$ cat src/rtl/fpu_long_issuer_pkg.sv
// Shared definitions for the long-latency FPU issuer: state encoding, the canonical
// quiet NaN returned on a watchdog expiry, and the FPU op-select codes.
package fpu_long_issuer_pkg;

   typedef enum logic [1:0] {
      ST_IDLE  = 2'd0,
      ST_WAIT  = 2'd1,
      ST_DRAIN = 2'd2,
      ST_DONE  = 2'd3
   } state_t;

   localparam logic [31:0] CANON_NAN = 32'h7fc0_0000;

   localparam logic [4:0] F5_FADD   = 5'h00;
   localparam logic [4:0] F5_FSUB   = 5'h01;
   localparam logic [4:0] F5_FMUL   = 5'h02;
   localparam logic [4:0] F5_FDIV   = 5'h03;
   localparam logic [4:0] F5_FSQRT  = 5'h0b;
   localparam logic [4:0] F5_FMADD  = 5'h10;
   localparam logic [4:0] F5_FMSUB  = 5'h11;
   localparam logic [4:0] F5_FNMADD = 5'h12;
   localparam logic [4:0] F5_FNMSUB = 5'h13;

endpackage

$ cat src/rtl/fpu_long_watchdog.sv
// Cycle counter for the in-flight FPU op: cleared on issue, counts while running,
// saturates at TIMEOUT and flags expiry on the last allowed cycle.
module fpu_long_watchdog #(
   parameter int TIMEOUT = 64
) (
   input  logic clk,
   input  logic rst,
   input  logic clear,
   input  logic run,
   output logic expire
);

   localparam int CNT_W = $clog2(TIMEOUT + 1);
   localparam logic [CNT_W-1:0] CNT_LAST = CNT_W'(TIMEOUT - 1);
   localparam logic [CNT_W-1:0] CNT_SAT  = CNT_W'(TIMEOUT);

   logic [CNT_W-1:0] cnt_reg;
   logic [CNT_W-1:0] cnt_next;

   always_comb begin
      cnt_next = cnt_reg;
      if (clear) begin
         cnt_next = '0;
      end else if (run && (cnt_reg != CNT_SAT)) begin
         cnt_next = cnt_reg + CNT_W'(1);
      end
   end

   always_ff @(posedge clk) begin
      if (rst) begin
         cnt_reg <= '0;
      end else begin
         cnt_reg <= cnt_next;
      end
   end

   // >= rather than == so a drain entered on the expiry cycle itself still times out
   assign expire = run && (cnt_reg >= CNT_LAST);

endmodule

$ cat src/rtl/fpu_long_issuer.sv
// Hands one op at a time to the long-latency FPU, waits for its result (or the
// watchdog) and offers result+tag to writeback; a flush drains the in-flight op.
module fpu_long_issuer
   import fpu_long_issuer_pkg::*;
#(
   parameter int TAG_W   = 5,
   parameter int TIMEOUT = 64
) (
   input  logic             clk,
   input  logic             rst,
   input  logic             req_valid,
   output logic             req_ready,
   input  logic [31:0]      req_x,
   input  logic [31:0]      req_y,
   input  logic [31:0]      req_z,
   input  logic [4:0]       req_funct5,
   input  logic [2:0]       req_rm,
   input  logic [TAG_W-1:0] req_tag,
   input  logic             flush,
   output logic             fpu_en,
   output logic [31:0]      fpu_x,
   output logic [31:0]      fpu_y,
   output logic [31:0]      fpu_z,
   output logic [4:0]       fpu_funct5,
   output logic [2:0]       fpu_rm,
   input  logic [31:0]      fpu_res,
   input  logic             fpu_valid,
   output logic             resp_valid,
   input  logic             resp_ready,
   output logic [31:0]      resp_res,
   output logic [TAG_W-1:0] resp_tag,
   output logic             busy,
   output logic             timeout_err
);

   state_t state_reg, state_next;

   logic             fpu_en_reg, fpu_en_next;
   logic [31:0]      fpu_x_reg, fpu_x_next;
   logic [31:0]      fpu_y_reg, fpu_y_next;
   logic [31:0]      fpu_z_reg, fpu_z_next;
   logic [4:0]       fpu_funct5_reg, fpu_funct5_next;
   logic [2:0]       fpu_rm_reg, fpu_rm_next;
   logic             resp_valid_reg, resp_valid_next;
   logic [31:0]      resp_res_reg, resp_res_next;
   logic [TAG_W-1:0] tag_reg, tag_next;
   logic             timeout_err_reg, timeout_err_next;

   logic wd_clear;
   logic wd_run;
   logic wd_expire;

   fpu_long_watchdog #(
      .TIMEOUT (TIMEOUT)
   ) u_watchdog (
      .clk    (clk),
      .rst    (rst),
      .clear  (wd_clear),
      .run    (wd_run),
      .expire (wd_expire)
   );

   always_comb begin
      state_next       = state_reg;
      fpu_en_next      = 1'b0;
      fpu_x_next       = fpu_x_reg;
      fpu_y_next       = fpu_y_reg;
      fpu_z_next       = fpu_z_reg;
      fpu_funct5_next  = fpu_funct5_reg;
      fpu_rm_next      = fpu_rm_reg;
      resp_valid_next  = resp_valid_reg;
      resp_res_next    = resp_res_reg;
      tag_next         = tag_reg;
      timeout_err_next = timeout_err_reg;
      wd_clear         = 1'b0;
      wd_run           = 1'b0;

      case (state_reg)
         ST_IDLE: begin
            if (req_valid && !flush) begin
               fpu_en_next     = 1'b1;
               fpu_x_next      = req_x;
               fpu_y_next      = req_y;
               fpu_z_next      = req_z;
               fpu_funct5_next = req_funct5;
               fpu_rm_next     = req_rm;
               tag_next        = req_tag;
               wd_clear        = 1'b1;
               state_next      = ST_WAIT;
            end
         end

         ST_WAIT: begin
            wd_run = 1'b1;
            if (flush) begin
               // The FPU op cannot be cancelled; wait for it unless it is finishing now
               state_next = fpu_valid ? ST_IDLE : ST_DRAIN;
            end else if (fpu_valid) begin
               resp_res_next   = fpu_res;
               resp_valid_next = 1'b1;
               state_next      = ST_DONE;
            end else if (wd_expire) begin
               timeout_err_next = 1'b1;
               resp_res_next    = CANON_NAN;
               resp_valid_next  = 1'b1;
               state_next       = ST_DONE;
            end
         end

         ST_DRAIN: begin
            wd_run = 1'b1;
            if (fpu_valid) begin
               state_next = ST_IDLE;
            end else if (wd_expire) begin
               timeout_err_next = 1'b1;
               state_next       = ST_IDLE;
            end
         end

         ST_DONE: begin
            if (resp_ready || flush) begin
               resp_valid_next = 1'b0;
               state_next      = ST_IDLE;
            end
         end

         default: begin
            state_next = ST_IDLE;
         end
      endcase
   end

   always_ff @(posedge clk) begin
      if (rst) begin
         state_reg       <= ST_IDLE;
         fpu_en_reg      <= 1'b0;
         fpu_x_reg       <= '0;
         fpu_y_reg       <= '0;
         fpu_z_reg       <= '0;
         fpu_funct5_reg  <= '0;
         fpu_rm_reg      <= '0;
         resp_valid_reg  <= 1'b0;
         resp_res_reg    <= '0;
         tag_reg         <= '0;
         timeout_err_reg <= 1'b0;
      end else begin
         state_reg       <= state_next;
         fpu_en_reg      <= fpu_en_next;
         fpu_x_reg       <= fpu_x_next;
         fpu_y_reg       <= fpu_y_next;
         fpu_z_reg       <= fpu_z_next;
         fpu_funct5_reg  <= fpu_funct5_next;
         fpu_rm_reg      <= fpu_rm_next;
         resp_valid_reg  <= resp_valid_next;
         resp_res_reg    <= resp_res_next;
         tag_reg         <= tag_next;
         timeout_err_reg <= timeout_err_next;
      end
   end

   assign req_ready   = (state_reg == ST_IDLE);
   assign busy        = (state_reg != ST_IDLE);
   assign fpu_en      = fpu_en_reg;
   assign fpu_x       = fpu_x_reg;
   assign fpu_y       = fpu_y_reg;
   assign fpu_z       = fpu_z_reg;
   assign fpu_funct5  = fpu_funct5_reg;
   assign fpu_rm      = fpu_rm_reg;
   assign resp_valid  = resp_valid_reg;
   assign resp_res    = resp_res_reg;
   assign resp_tag    = tag_reg;
   assign timeout_err = timeout_err_reg;

endmodule

$ cat config.mk
export PLATFORM = asap7
export DESIGN_NAME = fpu_long_issuer
export DESIGN_NICKNAME = d
export VERILOG_FILES = /design/src/rtl/fpu_long_issuer_pkg.sv /design/src/rtl/fpu_long_watchdog.sv /design/src/rtl/fpu_long_issuer.sv
export SDC_FILE = /design/constraint.sdc
export NUM_CORES = 1
export LEC_CHECK = 0
export BUFFER_PORTS_ARGS = -buffer_cell BUFx4_ASAP7_75t_R
export CORE_ASPECT_RATIO = 2
export CORE_MARGIN = 1
export CORE_UTILIZATION = 40
export CORNER = BC
export DETAILED_ROUTE_END_ITERATION = 6
export PLACE_DENSITY = 0.82
export SYNTH_ARGS = -nofsm -noshare
export SYNTH_HDL_FRONTEND = slang
export SYNTH_SLANG_ARGS = --single-unit
$ cat constraint.sdc
# times in ps, capacitances in fF
create_clock -name clk -period 180 [get_ports clk]
set_input_delay 9 -clock clk [delete_from_list [all_inputs] [get_ports clk]]
set_output_delay 9 -clock clk [all_outputs]
set_load 1 [all_outputs]
Word-level counts from Yosys, hierarchy flattened
Cells that the tools add are included.
{"block": "classes", "n_lt_le_gt_ge": 1, "n_mux": 23, "reduce_logical": 17, "addsub": 1, "n_bitwise": 1, "n_eq_ne": 10}
{"op": "32-bit two-way mux", "count": 2}
{"op": "2-bit two-way mux", "count": 8}
{"op": "1-bit two-way mux", "count": 10}
{"op": "2-bit case mux with 4 select lines", "count": 1}
{"op": "4-bit AND reduction", "count": 2}
{"op": "2-bit nonzero test", "count": 4}
{"op": "7-bit by 1-bit adder with 7-bit output, second input constant", "count": 1}
{"op": "7-bit by 6-bit greater-or-equal comparator with 1-bit output, second input constant", "count": 1}
{"op": "7-bit inequality test, second input constant", "count": 1}
{"op": "3-bit by 2-bit inequality test with 1-bit output, second input constant", "count": 2}
{"op": "2-bit == test, second input constant", "count": 2}
{"op": "2-bit inequality test, second input constant", "count": 2}
{"op": "4-bit by 3-bit inequality test with 1-bit output, second input constant", "count": 1}
{"op": "1-bit case mux with 2 select lines", "count": 2}
{"op": "2-bit AND reduction", "count": 2}
{"op": "2-bit OR reduction", "count": 2}
{"op": "1-bit logical AND", "count": 3}
{"op": "3-bit AND reduction", "count": 1}
{"op": "2-bit by 1-bit == test with 1-bit output, second input constant", "count": 1}
{"op": "2-bit zero test", "count": 1}
{"op": "2-bit by 1-bit inequality test with 1-bit output, second input constant", "count": 1}
{"op": "1-bit zero test", "count": 1}
{"op": "1-bit logical OR", "count": 1}
{"op": "1-bit NOT", "count": 1}
{"block": "totals", "output_inout_bits": 146, "ff_bits": 153, "elab_cells": 65}

Longest topological paths before layout
Gate-level depths: netlist of the first run.
{"block": "depth", "ltp_word": 8, "ltp_mapped": 6}

Hierarchy
From an unflattened synthesis of the first run, not the netlist that was laid out.
{"block": "unflattened", "cells_unflattened": 716, "hier_area_um2": 91.985}
{"module": "fpu_long_issuer", "cells_each": 677, "area_per_inst_um2": 86.561, "seq_area_each_um2": 42.574, "instances": 1}
{"module": "fpu_long_watchdog", "cells_each": 39, "area_per_inst_um2": 5.424, "seq_area_each_um2": 2.041, "instances": 1}

Least setup slack after synthesis of the first run
Ideal clock, no wire load.
{"block": "synth_timing", "path_type": "flip-flop to flip-flop", "from": "register state_reg[1]", "to": "register u_watchdog.cnt_reg[4]", "setup_time_ps": 15.0, "setup_slack_ps": -3.1, "stages_incl_launch_ff": 6, "n_path_buf": 1, "required_ps": 165.0, "arrival_time_ps": 168.1, "synth_period_minus_slack_ps": 183.1, "path_cell_list": "DFFHQNx1 BUFx3 XNOR2x2 OR4x1 XOR2x2 AND2x2"}
{"block": "synth_between", "elab_chain_len": 4, "word_cells_on_any_way": 8, "classes_between": "eq/ne: 2; mux: 2; reduce/logical: 4"}
{"item": "start, declared", "line_no": "fpu_long_issuer.sv:36", "rtl": "state_t state_reg, state_next;"}
{"item": "start signal, assigned", "line_no": "fpu_long_issuer.sv:147", "rtl": "state_reg <= state_next;"}
{"item": "2-bit == test or 2-bit by 1-bit == test with 1-bit output (tied branches)", "line_no": "fpu_long_issuer.sv:78", "rtl": "case (state_reg)"}
{"item": "2-bit OR reduction (no line)"}
{"item": "1-bit two-way mux", "line_no": "fpu_long_issuer.sv:78"}
{"item": "1-bit logical AND", "line_no": "fpu_long_watchdog.sv:24", "rtl": "end else if (run && (cnt_reg != CNT_SAT)) begin"}
{"item": "end signal, assigned", "line_no": "fpu_long_watchdog.sv:33", "rtl": "cnt_reg <= cnt_next;"}
{"item": "end, declared", "line_no": "fpu_long_watchdog.sv:17", "rtl": "logic [CNT_W-1:0] cnt_reg;"}
Several ways; a longest one is shown, not always the timed one.
A chain may end at the register's enable or synchronous reset.

Worst setup path after layout of the first run
{"block": "layout_timing", "from": "register state_reg[1]", "to": "register u_watchdog.cnt_reg[6]"}
Same word-level chain as after synthesis.

==> impl_metrics.ini, run 1 <==
[routing]
routed-via-count = 8927
post-route-drc-count = 0
drtIter0Drc = 113
wl_per_cell_um = 1.967
viasPerCell = 5.850
ant_nets = 0
dr.pass1.iters = 4
drt-total-wl_mm = 3.002

[grt]
grt_pass1_wl_mm = 3.731
grt_use_total_pct = 10.77
grt_max_degree = 73
grt_pass1_vias = 7648
overflow = 0

[die]
die_w_um = 12.24
die_h_um = 22.48
ios = 293
die_area_um2 = 275.2
coreArea_um2 = 206.7
row_count = 75
initial_core_util_pct = 40.61

[outcome]
status = finished with violations
violations = hold timing, setup timing

[layout]
antenna_cells = 0
n_fill_cell = 668
layout_commonest_cell = BUFx2
final_area_um2 = 159.1
syn_to_final_growth_pct = 89.60
layout_common_cells = 468 x BUFx2, 293 x BUFx4, 158 x INVx1, 153 x DFFHQNx1, 101 x AO22x1
fin_nets = 1510
drive_gt1_share_pct = 65.63

[sta]
worst_clock_skew_ps = 3.369
setup_viol = 1
period_needed_ps = 180.8
rsz0062_at_grt = true
timing.final.crit_share_pct = 100.4
hold_viol = 23
holdWs_ps = -16.43
tightest_slew_ps = 74.53
max_slew_margin_pct = 76.71
slew_violations = 0
clock.fmax_ghz = 5.531
postLayoutSetupSlackWorst_ps = -0.7920

[power]
switchingPower_w = 0.0008128
ir_drop_mv = 16.59
power.leakage_nw = 102.1
powerDensity_nw_per_um2 = 22850
p_clk_share_pct = 40.5
switching_share_pct = 22.36
p_comb_share_pct = 20.5
internal_power_w = 0.002823
p_seq_share_pct = 39.0

[yosys]
synth_nets = 741
ys_seq_area_share_pct = 53.16
yosys_warnings = 1
yosysUniqueCellTypes = 31
ys_ff_latch = 153
syn_area_um2 = 83.92
syn_inst = 594
synth_area_per_cell_um2 = 0.1413

[setup_path]
crit_required_ps = 233
cp_top_family = XOR/XNOR gates
crit_chain = BUFx3 -> BUFx6f -> XNOR2x2 -> BUFx6f -> OR3x1 -> XNOR2x2 -> AND2x2
crit_path_max_incr_delay_ps = 40
crit_type = register to register
cp_num_buf_inv = 3
critPathMaxFanout = 7
cp-end-kind = register
start_kind = register
cp_data_arrival_time_ps = 234
slowest_stage = DFFHQNx1

[clock_tree]
tritoncts = built
cts_buffers = 17
h-tree-depth = 4
cts.sinks = 153
worstSkewPairLatency_ps = 62
cts-root-buf = BUFx4
clockBufferDepth = 2
clk_pin_slew_worst_paths_ps = 12

[flow_run]
maxCapViolations = 0

[placement]
postPlaceCellArea_um2 = 117.7
port_buffers = 292
dpl.hpwl_mm = 1.646
routabilityCongestion = 0.5552

[worst_hold_path]
hp-class = primary input to register
## cells in the mapped netlist
cell type  number  share of area, %
INVx1         159               8.3
DFFHQNx1      153                53
AO22x1        102                16
OA21x2         47               5.7
AND3x1         27               2.8
BUFx2          18               1.6
BUFx3          18               1.9
AOI221x1        9               2.2
AO22x2          7               1.2
OAI21x1         7              0.97
AND2x2          6              0.63
OR4x1           5              0.61
OA211x2         4              0.56
OR2x2           4              0.42
OR3x1           4              0.42
AO21x1          3              0.31
AND4x1          2              0.24
AO31x2          2              0.56
BUFx6f          2              0.35
NAND2x1         2              0.21
XNOR2x2         2              0.38
XOR2x2          2              0.38
AND2x4          1              0.17
AND3x2          1              0.12
AND4x2          1              0.14
AOI21x1         1              0.14
BUFx4f          1              0.14
INVx2           1             0.069
NOR2x1          1              0.10
NOR2x2          1              0.17
OR5x1           1              0.14
## stage by stage
step | std cells | TNS [ps] | total power (W) | setup WS [ps] | util [%]
floorplan | 594 | -1.222 | 0.001677 | -1.222 | -
global placement | 1023 | 0 | 0.001941 | 7.941 | 56.93
detailed placement | 1023 | 0 | 0.001945 | 5.507 | 56.93
CTS | 1269 | -1.174 | 0.003499 | -0.9850 | 67.72
global route | 1526 | -19.41 | 0.003711 | -6.237 | 76.99
finish | 1526 | -0.7920 | 0.003636 | -0.7920 | 76.99
## layer usage
metal	vias up	share of wire, %	GRT usage [%]	routed length (um)
M1	3498	-	-	-
M4	198	9.1	4.444	272
M5	0	6.7	5.526	202
M6	0	0	0	0
M7	-	0	0	0
M2	4603	29	17.90	865
M3	628	55	24.28	1661
## layout make-up
cell class	count	area, um^2	share of cell area [%]
clock inverters	3	0.5249	0.3299
flip-flops and latches	153	44.61	28.04
multi-input cells	242	29.22	18.36
inverters	160	7.028	4.417
well taps	150	4.374	2.749
repair buffers	789	67.29	42.29
clock buffers	29	6.065	3.812
## worst register-to-register path, stage delays in order, from the launching register on
cell and delay [ps]:
DFFHQNx1 40, BUFx3 17, BUFx6f 14, XNOR2x2 27, BUFx6f 15, OR3x1 24
XNOR2x2 22, AND2x2 14
## cells by family (layout without fill, tap and decap cells)
family,after synthesis,after routing,share of synthesized area [%]
compound gates,182,182,27.61
xor+xnor,4,4,0.7644
simple gates,56,56,6.185
flops,153,153,53.16
buf+inv,199,981,12.28
## power groups by stage
stage	Combinational (W)	Clock [W]	Sequential (W)
global placement	0.000486	0	0.00145
global route	0.000769	0.00152	0.00142
finish	0.000744	0.00147	0.00142
detailed placement	0.000490	0	0.00146
CTS	0.000597	0.00149	0.00142
floorplan	0.000224	0	0.00145
## worst paths after layout
kind,start,end,slack (ps),cells after the start
hold reg to reg,resp_res[25],resp_res[25],43,1
setup reg to reg,state_reg[1],u_watchdog.cnt_reg[6],-0.8,7
setup / recovery,state_reg[1],u_watchdog.cnt_reg[6],-0.8,7
hold / removal,resp_ready,resp_valid,-16,4
## what timing repair did
item	CTS	global route
setup buffers	2	2
pin swaps	3	6
cloned	0	0
endpoints found under the hold margin	145	145
setup endpoints to repair	2	76
gates resized for setup	2	9
hold buffers	212	255
Note: power is estimated with default switching activity, not from simulation.
==> run 2: changes to the inputs <==
--- a/config.mk
+++ b/config.mk
@@ -8,10 +8,11 @@
 export BUFFER_PORTS_ARGS = -buffer_cell BUFx4_ASAP7_75t_R
 export CORE_ASPECT_RATIO = 2
 export CORE_MARGIN = 1
-export CORE_UTILIZATION = 40
+export CORE_UTILIZATION = 36
 export CORNER = BC
 export DETAILED_ROUTE_END_ITERATION = 6
-export PLACE_DENSITY = 0.82
+export HOLD_SLACK_MARGIN = 12.0
+export PLACE_DENSITY = 0.76
 export SYNTH_ARGS = -nofsm -noshare
 export SYNTH_HDL_FRONTEND = slang
 export SYNTH_SLANG_ARGS = --single-unit
==> impl_metrics.ini, run 2 (synthesis gave the netlist of run 1 again) <==
[sta]
period_needed_ps = 175.2
tightest_slew_ps = 53.24
holdWs_ps = -5.154
worst_clock_skew_ps = 4.610
hold_viol = 22
timing.final.crit_share_pct = 97.32
setup_viol = 0
setup_tns_ps = 0
clock.fmax_ghz = 5.709
slew_violations = 0
max_slew_margin_pct = 83.36

[clock_tree]
worstSkewPairLatency_ps = 59
cts.sinks = 153
cts_buffers = 17
clockBufferDepth = 2
cts-root-buf = BUFx8
tritoncts = built
clk_pin_slew_worst_paths_ps = 10
h-tree-depth = 4

[setup_path]
crit_start = state_reg[1]
reg2reg_depth = 5
start_kind = register
cp_data_arrival_time_ps = 223
slowest_stage = DFFHQNx1
r2r-end = fpu_z[9]
crit_path_max_incr_delay_ps = 44
critPathMaxFanout = 33
crit_type = register to register
crit_chain = AND4x2 -> AND2x2 -> BUFx6f -> AO22x2 -> BUFx2
cp-end-kind = register
crit_required_ps = 228
r2r_slack_ps = 5
r2r-start = state_reg[1]

[routing]
ant_nets = 0
routed-via-count = 8823
viasPerCell = 5.774
wl_per_cell_um = 1.913
dr.pass1.iters = 3
post-route-drc-count = 0
drtIter0Drc = 113
drt-total-wl_mm = 2.923

[layout]
layout_common_cells = 468 x BUFx2, 292 x BUFx4, 159 x INVx1, 153 x DFFHQNx1, 102 x AO22x1
final_area_um2 = 158.9
syn_to_final_growth_pct = 89.33
drive_gt1_share_pct = 65.26
fin_nets = 1506
antenna_cells = 0
layout_commonest_cell = BUFx2
fin_util_pct = 69.32

[grt]
grt_pass1_vias = 7339
overflow = 0
grt_pass1_wl_mm = 3.672
grt_use_total_pct = 9.600
grt_busiest_layer = M3
use_m3_pct = 20.98
gr-usage-m2_pct = 16.45
grtUsagem4_pct = 4.061
grt_max_degree = 34

[outcome]
status = finished with violations
violations = hold timing

[die]
row_count = 79
die_w_um = 12.80
die_area_um2 = 301.9
die_h_um = 23.59
ios = 293
coreArea_um2 = 229.2
initial_core_util_pct = 36.61

[placement]
dpl.hpwl_mm = 1.670
postPlaceCellArea_um2 = 117.4
routabilityCongestion = 0.5332
port_buffers = 292

[flow_run]
maxCapViolations = 0

[power]
power.leakage_nw = 101.7
powerDensity_nw_per_um2 = 23850
ir_drop_mv = 16.00

[worst_hold_path]
hp-start = req_x[25]
hp-class = primary input to register
min_to = fpu_x[25]
whs_path_depth = 4
-- run 2: power by group --
part | total, W | internal (W) | switching, W
combinational | 0.000726 | 0.000467 | 0.000259
sequential | 0.00142 | 0.00140 | 0.0000255
clock | 0.00164 | 0.00105 | 0.000593
-- run 2: critical path, delay by kind of cell, from the launching register on --
kind | cells | cell delay, ps
AND/OR/NAND/NOR | 2 | 55
flip-flops | 1 | 44
buffers and inverters | 2 | 31
AO/OA/AOI/OAI | 1 | 24
-- run 2: cell type report --
type                       instances  area, um^2
fill                             848       70.32
timing repair buffer             785       66.51
sequential                       153       44.61
multi-input combinational        242       29.00
inverter                         160       7.013
clock buffer                      22       6.444
tap                              158       4.607
clock inverter                     8      0.6998
-- run 2: stage by stage --
step,total power [W],setup slack [ps],cells
after floorplan,0.001677,-1.222,594
after detailed placement,0.001940,0.05286,1028
after global placement,0.001937,3.131,1028
final,0.003790,4.830,1528
after global routing,0.003874,-1.249,1528
after CTS,0.003666,0.1488,1271
-- run 2: timing repair --
item,CTS,global route
setup buffers,0,2
endpoints found under the setup margin,0,57
gates resized for setup,0,1
hold buffers,213,255
endpoints found under the hold margin,151,151
-- run 2: worst max path at each step --
stage | cells after the start | end | slack (ps)
floorplan | 5 | u_watchdog.cnt_reg[4] | -1
global placement | 6 | resp_res[23] | 3
detailed placement | 6 | resp_res[25] | 0.05
CTS | 4 | req_ready | 0.1
global route | 4 | fpu_x[8] | -1
finish | 5 | fpu_z[9] | 5
-- run 2: per-layer routing --
| layer | up-vias | routed length [um] |
|---|---|---|
| M7 | - | 4 |
| M6 | 2 | 1 |
| M5 | 2 | 224 |
| M4 | 193 | 265 |
| M3 | 617 | 1553 |
| M2 | 4521 | 874 |
| M1 | 3488 | - |
==> run 3: changes to the inputs <==
--- a/config.mk
+++ b/config.mk
@@ -13,6 +13,7 @@
 export DETAILED_ROUTE_END_ITERATION = 6
 export HOLD_SLACK_MARGIN = 12.0
 export PLACE_DENSITY = 0.76
+export SETUP_SLACK_MARGIN = 50.0
 export SYNTH_ARGS = -nofsm -noshare
 export SYNTH_HDL_FRONTEND = slang
 export SYNTH_SLANG_ARGS = --single-unit
==> impl_metrics.ini, run 3 (synthesis gave the netlist of run 1 again) <==
[layout]
fin_nets = 1682
layout_common_cells = 515 x BUFx2, 151 x DFFHQNx1, 148 x BUFx4, 141 x INVx1, 133 x BUFx4f
final_area_um2 = 181.7
antenna_cells = 0
layout_commonest_cell = BUFx2
drive_gt1_share_pct = 76.42
syn_to_final_growth_pct = 116.5
final_cell_count_no_fill = 1706
n_fill_cell = 773

[routing]
viasPerCell = 6.045
drt-total-wl_mm = 3.797
routed-via-count = 10310
drtIter0Drc = 76
wl_per_cell_um = 2.226
dr.pass1.iters = 4
post-route-drc-count = 0
ant_nets = 0

[grt]
grt_pass1_wl_mm = 4.234
grt_max_degree = 27
overflow = 0
grt_use_total_pct = 11.03
grt_pass1_vias = 8175

[clock_tree]
worstSkewPairLatency_ps = 63
cts.sinks = 153
tritoncts = built
cts-root-buf = BUFx8
clockBufferDepth = 2
clk_pin_slew_worst_paths_ps = 11
h-tree-depth = 4
cts_buffers = 17

[sta]
setup_viol = 0
setup_tns_ps = 0
timing.final.crit_share_pct = 97.29
rsz0062_at_grt = true
hold_viol = 7
tightest_slew_ps = 60.84
worst_clock_skew_ps = 8.001
max_slew_margin_pct = 80.99
clock.fmax_ghz = 5.710
slew_violations = 0
postLayoutSetupSlackWorst_ps = 4.878
period_needed_ps = 175.1
holdWs_ps = -5.671

[setup_path]
cp-end-kind = register
crit_chain = OR4x1 -> OA211x2 -> BUFx6f -> OA21x2 -> OA21x2
crit_path_max_incr_delay_ps = 38
critPathMaxFanout = 14
crit_top_cell = OA21x2
slowest_stage = DFFHQNx1
crit_required_ps = 235
r2r_slack_ps = 5
crit_type = register to register
cp_top_family = compound AO/OA/AOI/OAI gates
cp_data_arrival_time_ps = 230
cp_num_buf_inv = 1
start_kind = register

[placement]
dpl.hpwl_mm = 1.692
dp_slack_ps = 1.139
port_buffers = 292
place_inst = 1032
postPlaceCellArea_um2 = 118.7
routabilityCongestion = 0.5474

[flow_run]
maxCapViolations = 0

[power]
ir_drop_mv = 14.97
power.leakage_nw = 128.4
powerDensity_nw_per_um2 = 22040

[die]
die_h_um = 23.59
die_area_um2 = 301.9
initial_core_util_pct = 36.61
die_w_um = 12.80
coreArea_um2 = 229.2
ios = 293
row_count = 79

[outcome]
violations = hold timing
status = finished with violations

[worst_hold_path]
hp-class = primary input to register
## run 3: changes by cell type in the layout (fill, tap and decap cells not counted), sizes merged
cell / before / now
INV: 168 / 171
BUF: 807 / 980
AND2: 7 / 9
## run 3: final timing paths
check / startpoint / end / depth (start not counted)
hold / removal: req_tag[1] / resp_tag[1] / 4
setup / recovery: u_watchdog.cnt_reg[5] / resp_res[4] / 5
hold reg to reg: resp_res[26] / resp_res[26] / 1
setup reg to reg: u_watchdog.cnt_reg[5] / resp_res[4] / 5
## run 3: area by class of cell
type	count	area, um^2	share of cell area, %
sequential	153	44.64	24.57
clock inverter	11	1.064	0.5859
tap	158	4.607	2.536
timing repair buffer	959	87.17	47.99
inverter	160	7.290	4.013
clock buffer	21	5.890	3.242
multi-input combinational	244	31.00	17.06
## run 3: report_power, final
| part | leakage, nW | switching, W | internal, W | total (W) |
|---|---|---|---|---|
| clock network | 6.69 | 0.000630 | 0.000969 | 0.00160 |
| registers | 25.2 | 0.0000305 | 0.00140 | 0.00143 |
| logic | 96.5 | 0.000348 | 0.000631 | 0.000979 |
## run 3: timing repair
| action | in CTS | in global routing |
|---|---|---|
| setup endpoints to repair | 290 | 299 |
| pin swaps | 44 | 51 |
| resized for setup | 168 | 125 |
| hold buffers | 229 | 286 |
| endpoints found under the hold margin | 145 | 145 |
| cloned | 17 | 5 |
| setup buffers | 53 | 52 |
## run 3: stage by stage
stage               power [W]  utilization, %
floorplan            0.001715               -
global placement     0.001960           51.78
detailed placement   0.001964           51.78
CTS                  0.003760           66.74
global route         0.004078           79.26
finish               0.004005           79.26
## run 3: metal layers
layer  track usage (%)  wire length, um
M2               21.31             1187
M3               23.54             2011
M4               5.432              460
M5               3.405              137
M6                   0                0
M7                   0                0
## run 3: worst register-to-register path, stage delays in order, from the launching register on
cell and delay (ps):
DFFHQNx1 38, OR4x1 34, OA211x2 33, BUFx6f 22
OA21x2 24, OA21x2 16
